--- src/rtl/bank_context_stack_pkg.sv ---
// Shared definitions for the bank context stack: command-priority decode and reset default.
package bank_pkg;

    typedef enum logic [2:0] {
        OP_NOP,
        OP_WRITE,
        OP_INC,
        OP_PUSH,
        OP_POP,
        OP_ILLEGAL
    } op_e;

    localparam int RESET_BANK_DEF = 0;

    // One action per cycle; the earlier test wins when several strobes are high.
    function automatic op_e decode_op(input logic write_en, input logic push_en,
                                      input logic pop_en, input logic inc_en);
        if (push_en && pop_en) return OP_ILLEGAL;
        if (pop_en)            return OP_POP;
        if (push_en)           return OP_PUSH;
        if (write_en)          return OP_WRITE;
        if (inc_en)            return OP_INC;
        return OP_NOP;
    endfunction

endpackage

--- src/rtl/bank_context_stack_if.sv ---
// Control-unit side of the bank context stack: command strobes in, bank/stack status out.
interface bank_context_stack_if #(
    parameter int BANK_W = 2,
    parameter int DEPTH  = 4
);
    localparam int LVL_W = $clog2(DEPTH + 1);

    logic              write_en;
    logic              push_en;
    logic              pop_en;
    logic              inc_en;
    logic              err_clr;
    logic [BANK_W-1:0] in_data;
    logic [BANK_W-1:0] out_data;
    logic [LVL_W-1:0]  level;
    logic              empty;
    logic              full;
    logic              err;

    modport master (
        output write_en, push_en, pop_en, inc_en, err_clr, in_data,
        input  out_data, level, empty, full, err
    );

    modport slave (
        input  write_en, push_en, pop_en, inc_en, err_clr, in_data,
        output out_data, level, empty, full, err
    );
endinterface

--- src/rtl/bank_context_stack_lifo.sv ---
// Saved-context LIFO: storage, level counter and full/empty flags. push/pop arrive pre-qualified.
module bank_lifo #(
    parameter  int BANK_W = 2,
    parameter  int DEPTH  = 4,
    localparam int LVL_W  = $clog2(DEPTH + 1)
) (
    input  logic              clk,
    input  logic              rst_n,
    input  logic              push,
    input  logic              pop,
    input  logic [BANK_W-1:0] din,
    output logic [BANK_W-1:0] top,
    output logic [LVL_W-1:0]  level,
    output logic              empty,
    output logic              full
);
    logic [BANK_W-1:0] mem [DEPTH];
    logic [LVL_W-1:0]  lvl_q;

    // Storage is deliberately not reset; entries at or above level are never read out.
    always_ff @(posedge clk) begin
        for (int i = 0; i < DEPTH; i++)
            if (push && lvl_q == LVL_W'(i)) mem[i] <= din;
    end

    always_ff @(posedge clk or negedge rst_n) begin
        if (!rst_n)    lvl_q <= '0;
        else if (push) lvl_q <= lvl_q + LVL_W'(1);
        else if (pop)  lvl_q <= lvl_q - LVL_W'(1);
    end

    always_comb begin
        top = '0;
        for (int i = 0; i < DEPTH; i++)
            if (lvl_q == LVL_W'(i + 1)) top = mem[i];
    end

    assign level = lvl_q;
    assign empty = (lvl_q == '0);
    assign full  = (lvl_q == LVL_W'(DEPTH));
endmodule

--- src/rtl/bank_context_stack.sv ---
// Active memory bank register with a LIFO of saved bank contexts for call/interrupt nesting.
module bank_context_stack
    import bank_pkg::*;
#(
    parameter int BANK_W     = 2,
    parameter int DEPTH      = 4,
    parameter int RESET_BANK = RESET_BANK_DEF
) (
    input  logic                 clk,
    input  logic                 rst_n,
    bank_context_stack_if.slave  bus
);
    localparam int LVL_W = $clog2(DEPTH + 1);

    op_e               op;
    logic              lifo_push, lifo_pop, err_set;
    logic [BANK_W-1:0] bank_q, bank_d, top;
    logic [LVL_W-1:0]  level;
    logic              empty, full;
    logic              err_q;

    always_comb begin
        op        = decode_op(bus.write_en, bus.push_en, bus.pop_en, bus.inc_en);
        lifo_push = 1'b0;
        lifo_pop  = 1'b0;
        err_set   = 1'b0;
        bank_d    = bank_q;
        unique case (op)
            OP_ILLEGAL: err_set = 1'b1;
            OP_POP: begin
                if (empty) err_set = 1'b1;
                else begin
                    lifo_pop = 1'b1;
                    bank_d   = top;
                end
            end
            // A full stack blocks the whole call, including its bank switch.
            OP_PUSH: begin
                if (full) err_set = 1'b1;
                else begin
                    lifo_push = 1'b1;
                    if (bus.write_en) bank_d = bus.in_data;
                end
            end
            OP_WRITE: bank_d = bus.in_data;
            OP_INC:   bank_d = bank_q + BANK_W'(1);
            default:  ;
        endcase
    end

    always_ff @(posedge clk or negedge rst_n) begin
        if (!rst_n) begin
            bank_q <= BANK_W'(RESET_BANK);
            err_q  <= 1'b0;
        end else begin
            bank_q <= bank_d;
            if (err_set)          err_q <= 1'b1;
            else if (bus.err_clr) err_q <= 1'b0;
        end
    end

    bank_lifo #(.BANK_W(BANK_W), .DEPTH(DEPTH)) u_lifo (
        .clk   (clk),
        .rst_n (rst_n),
        .push  (lifo_push),
        .pop   (lifo_pop),
        .din   (bank_q),
        .top   (top),
        .level (level),
        .empty (empty),
        .full  (full)
    );

    assign bus.out_data = bank_q;
    assign bus.level    = level;
    assign bus.empty    = empty;
    assign bus.full     = full;
    assign bus.err      = err_q;
endmodule

--- src/flat_wrapper.sv ---
// flat-port wrapper written by rule: the top's interface ports become plain ports
module bank_context_stack_flat import bank_pkg::*;
#(
    parameter int BANK_W     = 2,
    parameter int DEPTH      = 4,
    parameter int RESET_BANK = RESET_BANK_DEF
)
  (clk, rst_n, bus_write_en, bus_push_en, bus_pop_en, bus_inc_en, bus_err_clr, bus_in_data, bus_out_data, bus_level, bus_empty, bus_full, bus_err);
  bank_context_stack_if #(.BANK_W(BANK_W), .DEPTH(DEPTH)) bus_i ();
  input  logic clk;
  input  logic rst_n;
  input wire logic [$bits(bus_i.write_en)-1:0] bus_write_en;
  input wire logic [$bits(bus_i.push_en)-1:0] bus_push_en;
  input wire logic [$bits(bus_i.pop_en)-1:0] bus_pop_en;
  input wire logic [$bits(bus_i.inc_en)-1:0] bus_inc_en;
  input wire logic [$bits(bus_i.err_clr)-1:0] bus_err_clr;
  input wire logic [$bits(bus_i.in_data)-1:0] bus_in_data;
  output wire logic [$bits(bus_i.out_data)-1:0] bus_out_data;
  output wire logic [$bits(bus_i.level)-1:0] bus_level;
  output wire logic [$bits(bus_i.empty)-1:0] bus_empty;
  output wire logic [$bits(bus_i.full)-1:0] bus_full;
  output wire logic [$bits(bus_i.err)-1:0] bus_err;
  assign bus_i.write_en = bus_write_en;
  assign bus_i.push_en = bus_push_en;
  assign bus_i.pop_en = bus_pop_en;
  assign bus_i.inc_en = bus_inc_en;
  assign bus_i.err_clr = bus_err_clr;
  assign bus_i.in_data = bus_in_data;
  assign bus_out_data = bus_i.out_data;
  assign bus_level = bus_i.level;
  assign bus_empty = bus_i.empty;
  assign bus_full = bus_i.full;
  assign bus_err = bus_i.err;
  bank_context_stack #(.BANK_W(BANK_W), .DEPTH(DEPTH), .RESET_BANK(RESET_BANK)) u_core (.clk(clk), .rst_n(rst_n), .bus(bus_i));
endmodule
--- config.mk ---
export PLATFORM = ihp-sg13g2
export DESIGN_NAME = bank_context_stack_flat
export DESIGN_NICKNAME = d
export VERILOG_FILES = /design/src/rtl/bank_context_stack_pkg.sv /design/src/rtl/bank_context_stack_if.sv /design/src/rtl/bank_context_stack_lifo.sv /design/src/rtl/bank_context_stack.sv /design/src/flat_wrapper.sv
export SDC_FILE = /design/constraint.sdc
export NUM_CORES = 1
export LEC_CHECK = 0
export BUFFER_PORTS_ARGS = -buffer_cell sg13g2_buf_1
export CAP_MARGIN = 10
export CORE_AREA = 35 35 98 101
export DETAILED_ROUTE_END_ITERATION = 6
export DIE_AREA = 0 0 133 136
export GPL_TIMING_DRIVEN = 1
export PLACE_DENSITY_LB_ADDON = 0.1
export SYNTH_ARGS = -nofsm -noshare
export SYNTH_HDL_FRONTEND = slang
export SYNTH_SLANG_ARGS = --single-unit
--- constraint.sdc ---
create_clock -name clk -period 2 [get_ports clk]
set_input_delay 0.2 -clock clk [delete_from_list [all_inputs] [get_ports clk]]
set_output_delay 0.2 -clock clk [all_outputs]
set_load 0.02 [all_outputs]
==> flow_summary.toml, run 1 <==
[floorplanning]
num_io_pins = 17
fp.dieArea_mm2 = 0.01809
die-height_um = 136
total_number_of_tap_cells = 0
chipWidth_um = 133
floorplan.rows = 16
design.core.area_mm2 = 0.003803
initial_core_util_pct = 41.36

[sta]
layout_setup_ws_ps = 791.6
worst_hold_slack_ps = 248.1
rsz0062_at_grt = "no"
pins_over_their_fanout_limit = 0
skew_ps = 1.395
report.final.slew_viol_count = 0
timing.slew.headroom_pct = 90.76
final_setup_violation_count = 0
maxClockFrequency_ghz = 0.8276
final.period_utilization_pct = 60.42
worstMarginPinSlew_ps = 231.7
finalHoldViolCount = 0
fin_crit_ps = 1208
fin_setup_tns_ps = 0

[layout]
post_route_cells_drive_above_1_share_pct = 5.691
stdcell_area_mm2 = 0.001716
design.final.nets = 134
layout-area-overhead-vs-synth_pct = 9.112
insertedDiodeCount = 0
postLayoutCoreUtil_pct = 45.13

[yosys]
synth-compound-area-share_pct = 13.38
synth_area_per_cell_um2 = 16.56
yosysSeqAreaShare_pct = 43.60
yosys-mux-area-fraction_pct = 11.53
fraction_of_synthesized_cell_area_taken_by_the_top_area_cell_type_pct = 43.60
synth_top_cells_by_area = "sg13g2_dfrbpq_1 (44%), sg13g2_mux2_1 (12%), sg13g2_o21ai_1 (6.9%)"
synth.cell_area_mm2 = 0.001573
yosys-top-cells-count = "sg13g2_dfrbpq_1 (14), sg13g2_o21ai_1 (12), sg13g2_mux2_1 (10)"
yosys_most_used_dff = "sg13g2_dfrbpq_1"
yosysWarnings = 1
postSynthCellCount = 95
xor_and_xnor_fraction_of_the_mapped_netlist_area_pct = 2.768
cell_with_the_most_instances_after_synthesis = "sg13g2_dfrbpq_1"
yosys_register_bits = 14
dominant_combinational_cell_family_by_area_after_synthesis = "simple AND/OR/NAND/NOR gates"
number_of_distinct_library_cells_after_synthesis = 23
post_synth_and_or_nand_nor_area_fraction_pct = 19.38
synth_area_leader_cell = "sg13g2_dfrbpq_1"

[clocking]
cts.clk_slew.worst_paths_ps = 80
cts_max_level = 1
cts_num_sinks = 14
post_cts_hold_buffers = 0
post_cts_resize_count = 0
worst_case_clock_buffer_depth = 2
cts_made_buffers = 3
clk_latency_ps = 170
root_buffer = "sg13g2_buf_2"
cts.repair_timing.setup_buffer_count = 0
cts_tree = "built"

[power_and_ir_drop]
ir_drop_mv = 4.261
netSwitchingFraction_pct = 29.90
power.share.sequential_pct = 57.6
part_of_the_power_in_combinational_logic_pct = 34.1
powerDensity_mw_per_mm2 = 598.0
power.internal_w = 0.0007194
p_leak_nw = 133.6
clkPwrFrac_pct = 8.3
power_switching_w = 0.0003069

[route]
drt_drc_violations_left = 0
wl_per_cell_um = 23.98
routed_wl_um = 2949
drt_iter0_drc = 26
first_pass_iters = 3
route.vias.total = 711
viasPerCell = 5.780
postRouteAntennaNets = 0

[place]
place_congestion = 0.4978
hpwlAfterDp_um = 2473
port_buffers = 16
preCtsSetupSlack_ps = 846.0
dpl_cell_area_mm2 = 0.001689

[global_route]
first_global_vias = 752
antenna_found_initial = 0
grt_remaining_overflow = 0
maximum_number_of_pins_on_one_net_before_global_route_repair = 9
grt_first_pass_wirelength_um = 4680
global_route.usage.total_pct = 2.358

[min_path]
hp-class = "input pin to register"

[critical_path]
critical_path_arrival_ps = 1010
critical_path_class = "register to output pin"
critical_path.max_fanout = 7
worst-endpoint-required_ps = 1800
start_kind = "register"
critPathCaptureType = "output pin"

[outcome]
outcome = "complete, no violations"

[flow_run]
max_cap_violations = 0
## power groups by stage
| stage | registers (W) | logic (W) | clock network (W) |
|---|---|---|---|
| 2_1_floorplan | 0.000614 | 0.000271 | 0 |
| 3_3_place_gp | 0.000604 | 0.000357 | 0 |
| 3_5_place_dp | 0.000604 | 0.000357 | 0 |
| 4_1_cts | 0.000595 | 0.000360 | 0.0000895 |
| 5_1_grt | 0.000603 | 0.000392 | 0.0000966 |
| 6_report | 0.000591 | 0.000350 | 0.0000851 |
## per-layer routing
layer,GRT usage [%],vias up,routed length (µm)
Metal5,0,-,0
Metal1,-,390,-
Metal3,4.104,4,1415
Metal4,0,0,15
Metal2,5.477,317,1519
## worst paths after layout
path / from / end / slack, ps / cells after the start
worst min register to register: u_core.u_lifo.mem[2][1] / u_core.u_lifo.mem[2][1] / 330 / 1
min in group asynchronous: rst_n / u_core.bus.err / 320 / 1
worst max register to register: u_core.u_lifo.level[1] / u_core.bus.out_data[0] / 820 / 6
worst max-delay path: u_core.u_lifo.level[1] / bus_full / 790 / 5
worst min-delay path: bus_err_clr / u_core.bus.err / 250 / 4
max in group asynchronous: rst_n / u_core.bus.out_data[1] / 1660 / 1
## cells in the final DEF, fill, tap and decap left out, drive strengths merged
cell type	instances
nor4	2
a21oi	4
or2	1
nand2b	3
o21ai	12
nor2b	4
xnor2	3
nand2	10
buf	26
nor3	8
nand3	1
dfrbpq	14
and2	1
mux2	10
a221oi	3
nor2	4
tiehi	8
inv	7
a22oi	2
## metrics by stage
step	instances	power [W]
after floorplan	102	0.0008850
after global placement	120	0.0009611
after detailed placement	120	0.0009614
after CTS	123	0.001044
after global routing	123	0.001092
final	123	0.001026
## critical path, cell delays in order (launching register included)
cell	delay [ps]
sg13g2_dfrbpq_1	230
sg13g2_buf_1	160
sg13g2_nor2_2	110
sg13g2_nand2_2	90
sg13g2_inv_1	100
sg13g2_buf_1	150
## registers in the layout, summed over array words and instances (netlist names)
signal,count
u_core.u_lifo.mem,8
u_core.u_lifo.level,3
u_core.bus.out_data,2
u_core.bus.err,1
## cell type report
class                           count  area, µm²
Clock buffer                        3      27.22
Fill cell                         247       2087
Inverter                            7      38.10
Multi-Input combinational cell     68      740.3
Sequential cell                    14      685.8
Tie cell                            8      58.06
Timing Repair Buffer               23      166.9
## logic make-up after synthesis
logic type,Yosys count
AND/OR/NAND/NOR,34
AO/OA/AOI/OAI,21
flip-flops,14
buffers and inverters,12
multiplexers,10
XOR/XNOR,3
other,1
No activity file was read; power rests on OpenSTA's default activity.
==> run 2: changes to the inputs <==
Settings changed: ABC_AREA set to 1.
Clock period 2 ns to 1.3 ns, I/O delays scaled along.
==> run 2 against run 1 <==
Design area rose by 0.85%. Sequential share of layout area fell by 0.34 points. Synthesized cell count rose by 25%. Wire length rose by 4.1%. Worst setup slack got worse by 460 ps. Clock-buffer cell count did not move. Sequential power rose by 58%. Power rose by 55%. Clock power rose by 52%. Combinational power rose by 50%. Non-clock buffer count fell by 6. Critical endpoint is now u_core.u_lifo.mem[3][0]. Largest cell class unchanged.
==> flow_summary.toml, run 2 <==
[outcome]
outcome = "complete, no violations"

[floorplanning]
total_number_of_tap_cells = 0
fp.dieArea_mm2 = 0.01809
chipWidth_um = 133
die-height_um = 136
design.core.area_mm2 = 0.003803
num_io_pins = 17
initial_core_util_pct = 40.22
floorplan.rows = 16

[layout]
post_route_cells_drive_above_1_share_pct = 4.795
largest_reg_flops = 8
stdcell_area_mm2 = 0.001731
layout.cells.most_common_list = "sg13g2_nand2_1 (25), sg13g2_inv_1 (17), sg13g2_buf_1 (17)"
sequential_cell_area_um2 = 685.8
layout-area-overhead-vs-synth_pct = 13.17
multiInputGateArea_um2 = 725.8
design.final.nets = 157
max_flop_register = "u_core.u_lifo.mem"
postLayoutCoreUtil_pct = 45.52
final.fill_count = 264
insertedDiodeCount = 0
non_filler_instance_count_after_layout = 146
final_common_cell = "sg13g2_nand2_1"

[yosys]
yosysWarnings = 1
yosys_most_used_dff = "sg13g2_dfrbpq_1"
yosys-top-cells-count = "sg13g2_nand2_1 (25), sg13g2_inv_1 (17), sg13g2_nor2_1 (16)"
fraction_of_synthesized_cell_area_taken_by_the_top_area_cell_type_pct = 44.84
cell_with_the_most_instances_after_synthesis = "sg13g2_nand2_1"
synth_top_cells_by_area = "sg13g2_dfrbpq_1 (45%), sg13g2_nand2_1 (12%), sg13g2_o21ai_1 (7.7%)"
synth_area_per_cell_um2 = 12.85
yosysSeqAreaShare_pct = 44.84
number_of_distinct_library_cells_after_synthesis = 18
synth_area_leader_cell = "sg13g2_dfrbpq_1"
synth.cell_area_mm2 = 0.001530
postSynthCellCount = 119
yosys_register_bits = 14

[sta]
timing.slew.headroom_pct = 91.22
worst_hold_slack_ps = 185.0
rsz0062_at_grt = "no"
report.final.slew_viol_count = 0
worstMarginPinSlew_ps = 220.2
fin_crit_ps = 970.8
final_setup_violation_count = 0
finalHoldViolCount = 0
pins_over_their_fanout_limit = 0
fin_setup_tns_ps = 0
maxClockFrequency_ghz = 1.030
final.period_utilization_pct = 74.68
skew_ps = 6.125

[global_route]
global_route.usage.total_pct = 2.424
grt_first_pass_wirelength_um = 4845
maximum_number_of_pins_on_one_net_before_global_route_repair = 9
grt_remaining_overflow = 0
antenna_found_initial = 0
first_global_vias = 791

[place]
port_buffers = 16
hpwlAfterDp_um = 2584
dpl_cell_area_mm2 = 0.001704
place.detailed.instances = 143
place_congestion = 0.4605

[clocking]
cts_num_sinks = 14
worst_case_clock_buffer_depth = 2
cts.clk_slew.worst_paths_ps = 80
clk_latency_ps = 170
root_buffer = "sg13g2_buf_2"
cts_tree = "built"
post_cts_resize_count = 0
cts.repair_timing.setup_buffer_count = 0
cts_made_buffers = 3
cts_max_level = 1
post_cts_hold_buffers = 0

[route]
route.vias.total = 774
drt_drc_violations_left = 0
drt_iter0_drc = 26
postRouteAntennaNets = 0
routed_wl_um = 3071
viasPerCell = 5.301
wl_per_cell_um = 21.03
first_pass_iters = 4

[critical_path]
critical_path_arrival_ps = 1010
critPathCaptureType = "register"
worst-r2r-setup-slack_ps = 330
start_kind = "register"
critical_path.max_fanout = 8
worst-endpoint-required_ps = 1340
critical_path_class = "register to register"

[flow_run]
max_cap_violations = 0

[power_and_ir_drop]
powerDensity_mw_per_mm2 = 917.1
ir_drop_mv = 4.142
p_leak_nw = 129.9

[min_path]
hp-class = "input pin to register"
-- run 2: per-layer routing --
metal / track usage (%) / vias to the layer above / wire length, µm
Metal1: - / 432 / -
Metal2: 5.908 / 338 / 1738
Metal3: 4.006 / 4 / 1319
Metal4: 0 / 0 / 14
Metal5: 0 / - / 0
-- run 2: critical path, cell delays in order (launching register included) --
cell and delay (ps):
sg13g2_dfrbpq_1 290, sg13g2_nand2_1 160, sg13g2_inv_1 60, sg13g2_nand3_1 180, sg13g2_o21ai_1 140
-- run 2: cell families after synthesis --
family | Yosys count | synth area share, %
simple gates | 64 | 33.93
compound gates | 18 | 10.68
buf+inv | 19 | 7.236
xor+xnor | 3 | 2.847
other cells | 1 | 0.4745
flops | 14 | 44.84
-- run 2: stage by stage --
step | setup slack (ps) | total power, W
3_5_place_dp | 341.2 | 0.001485
3_3_place_gp | 361.7 | 0.001482
6_report | 329.2 | 0.001588
2_1_floorplan | 292.2 | 0.001300
4_1_cts | 295.8 | 0.001614
5_1_grt | 220.5 | 0.001711
-- run 2: path summary, 6_finish.rpt --
kind | endpoint | cells after the start | startpoint
worst max-delay path | u_core.u_lifo.mem[3][0] | 4 | u_core.u_lifo.level[1]
worst min-delay path | u_core.bus.err | 3 | bus_err_clr
worst max register to register | u_core.u_lifo.mem[3][0] | 4 | u_core.u_lifo.level[1]
worst min register to register | u_core.u_lifo.mem[1][1] | 2 | u_core.u_lifo.mem[1][1]
max in group asynchronous | u_core.bus.out_data[1] | 1 | rst_n
min in group asynchronous | u_core.bus.err | 1 | rst_n
-- run 2: layout make-up --
| cell class | instances | area share [%] |
|---|---|---|
| clock buffers | 3 | 1.572 |
| inverters | 19 | 6.394 |
| multi-input cells | 85 | 41.93 |
| flip-flops and latches | 14 | 39.62 |
| tie cells | 8 | 3.354 |
| repair buffers | 17 | 7.128 |
-- run 2: power breakdown --
part	internal [W]	total, W	switching [W]
sequential	0.000828	0.000934	0.000107
combinational	0.000203	0.000524	0.000321
clock	0.0000465	0.000129	0.0000825
==> run 3: changes to the inputs <==
Settings changed: ABC_AREA 1 to 0.
Clock period 1.3 ns to 0.8 ns, I/O delays scaled along.
==> run 3 against run 2 <==
The run now ends with negative setup slack unresolved. First-iteration DRC count grew to 2.8 times the previous value. Via count grew 7.2%. Sequential power grew 57%. Clock-buffer cell count increased by 1. Worst hold slack worse by 63 ps. Wire length increased by 16%. Utilization up 12 points. Critical endpoint is now u_core.bus.out_data[1]. Largest power group is now combinational logic. Highest routed layer unchanged.
==> flow_summary.toml, run 3 (synthesis results as in run 1) <==
[outcome]
outcome = "finished with violations"
violations = "negative setup slack"

[flow_run]
max_cap_violations = 0

[route]
top_signal_layer_used = "Metal4"
route.vias.total = 830
wl_metal4_um = 90
postRouteAntennaNets = 0
drt_drc_violations_left = 0
first_pass_iters = 4
route.metal3.wl_um = 1603
drt_iter0_drc = 73
viasPerCell = 5.355
routed_wl_um = 3553
detail_route.wirelength.metal2_um = 1859
wl_per_cell_um = 22.92

[layout]
insertedDiodeCount = 0
non_filler_instance_count_after_layout = 155
layout-area-overhead-vs-synth_pct = 38.29
final_common_cell = "sg13g2_buf_1"
max_flop_register = "u_core.u_lifo.mem"
post_route_cells_drive_above_1_share_pct = 25.16
layout.cells.most_common_list = "sg13g2_buf_1 (34), sg13g2_buf_2 (15), sg13g2_o21ai_1 (12)"
largest_reg_flops = 8
design.final.nets = 165

[sta]
final.period_utilization_pct = 122.7
rsz0062_at_grt = "yes"
fin_setup_tns_ps = -1412
report.final.slew_viol_count = 0
finalHoldViolCount = 0
skew_ps = 1.449
fin_crit_ps = 981.4
final_setup_violation_count = 16
maxClockFrequency_ghz = 1.019
worst_hold_slack_ps = 122.2
layout_setup_ws_ps = -181.4
pins_over_their_fanout_limit = 0
worstMarginPinSlew_ps = 209.9
timing.slew.headroom_pct = 91.63

[global_route]
maximum_number_of_pins_on_one_net_before_global_route_repair = 9
grt_first_pass_wirelength_um = 5155
first_global_vias = 856
global_route.usage.total_pct = 2.601
antenna_found_initial = 0
grt_remaining_overflow = 0

[power_and_ir_drop]
powerDensity_mw_per_mm2 = 1494
power.total_w = 0.003251
ir_drop_mv = 25.00
p_leak_nw = 115.7

[clocking]
cts_max_level = 1
worst_case_clock_buffer_depth = 2
clk_latency_ps = 180
cts_tree = "built"
root_buffer = "sg13g2_buf_2"
post_cts_hold_buffers = 0
cts_num_sinks = 14
cts.clk_slew.worst_paths_ps = 80
cts_made_buffers = 3

[critical_path]
worst_r2r_path_depth = 5
critPathCaptureType = "register"
cp-startpoint = "u_core.u_lifo.level[0]"
worst-endpoint-required_ps = 880
start_kind = "register"
slowest_stage = "sg13g2_dfrbpq_2"
worst-r2r-setup-slack_ps = -180
critical_path.max_fanout = 5
reg2reg_to = "u_core.bus.out_data[1]"
critical_path_arrival_ps = 1060
critical_path_class = "register to register"
worstReg2RegStart = "u_core.u_lifo.level[0]"
crit_path_max_incr_delay_ps = 240
cp_cell_sequence = "buf_1 > nor3_2 > or2_1 > a221oi_1 > mux2_1"

[place]
place_congestion = 0.5033
hpwlAfterDp_um = 2751
port_buffers = 16
preCtsSetupSlack_ps = -172.1
place.detailed.instances = 141

[floorplanning]
design.core.area_mm2 = 0.003803
total_number_of_tap_cells = 0
fp.dieArea_mm2 = 0.01809
num_io_pins = 17
die-height_um = 136
floorplan.rows = 16
initial_core_util_pct = 41.36
chipWidth_um = 133

[min_path]
min_delay_endpoint = "u_core.bus.err"
timing.hold.worst_path_depth = 4
hp-class = "input pin to register"
timing.hold.worst.start = "bus_err_clr"
-- run 3: cell count changes in the layout (fill, tap and decap cells not counted), sizes merged, moves of 3 or more --
| cell | previous run | this run |
|---|---|---|
| a221oi | 0 | 3 |
| inv | 19 | 7 |
| mux2 | 0 | 10 |
| nand2 | 25 | 10 |
| nand3 | 4 | 1 |
| nor2 | 17 | 4 |
| buf | 20 | 58 |
-- run 3: stage by stage --
| stage | area, µm² | util (%) |
|---|---|---|
| CTS | 2012 | 52.91 |
| global placement | 1878 | 49.38 |
| detailed placement | 1878 | 49.38 |
| finish | 2175 | 57.20 |
| global route | 2175 | 57.20 |
| floorplan | 1651 | - |
-- run 3: critical path: cells and delay by family, from the launching register on --
| family | cells | cell delay, ps |
|---|---|---|
| DFF | 1 | 240 |
| muxes | 1 | 200 |
| AOI/OAI and AO/OA | 1 | 200 |
| and+or+nand+nor | 2 | 150 |
| buffers and inverters | 1 | 90 |
-- run 3: timing repair --
action / CTS / global route
gates resized for setup: 16 / 17
endpoints found under the setup margin: 17 / 18
pin swaps: 6 / 3
setup buffers: 4 / 7
cloned: 0 / 0
-- run 3: how the worst max path moves through the flow --
stage                             end  cells after the start
6_report       u_core.bus.out_data[1]                      5
3_3_place_gp   u_core.bus.out_data[0]                      6
3_5_place_dp   u_core.bus.out_data[0]                      6
5_1_grt        u_core.bus.out_data[1]                      5
2_1_floorplan  u_core.bus.out_data[0]                      5
4_1_cts        u_core.bus.out_data[0]                      6
-- run 3: cell type report --
cell class	instances	area (µm²)
flip-flops and latches	14	691.3
tie cells	8	58.06
repair buffers	54	573.4
inverters	7	39.92
fillers	216	1628
multi-input cells	68	778.4
clock buffers	4	34.47
-- run 3: metal layers --
| metal | vias up | track usage (%) |
|---|---|---|
| Metal1 | 451 | - |
| Metal2 | 363 | 5.933 |
| Metal3 | 16 | 4.612 |
| Metal4 | 0 | 0 |
| Metal5 | - | 0 |
-- run 3: report_power, final --
part / switching (W) / internal, W / total, W
clock: 0.000151 / 0.0000898 / 0.000241
sequential: 0.000133 / 0.00134 / 0.00147
combinational: 0.000675 / 0.000861 / 0.00154
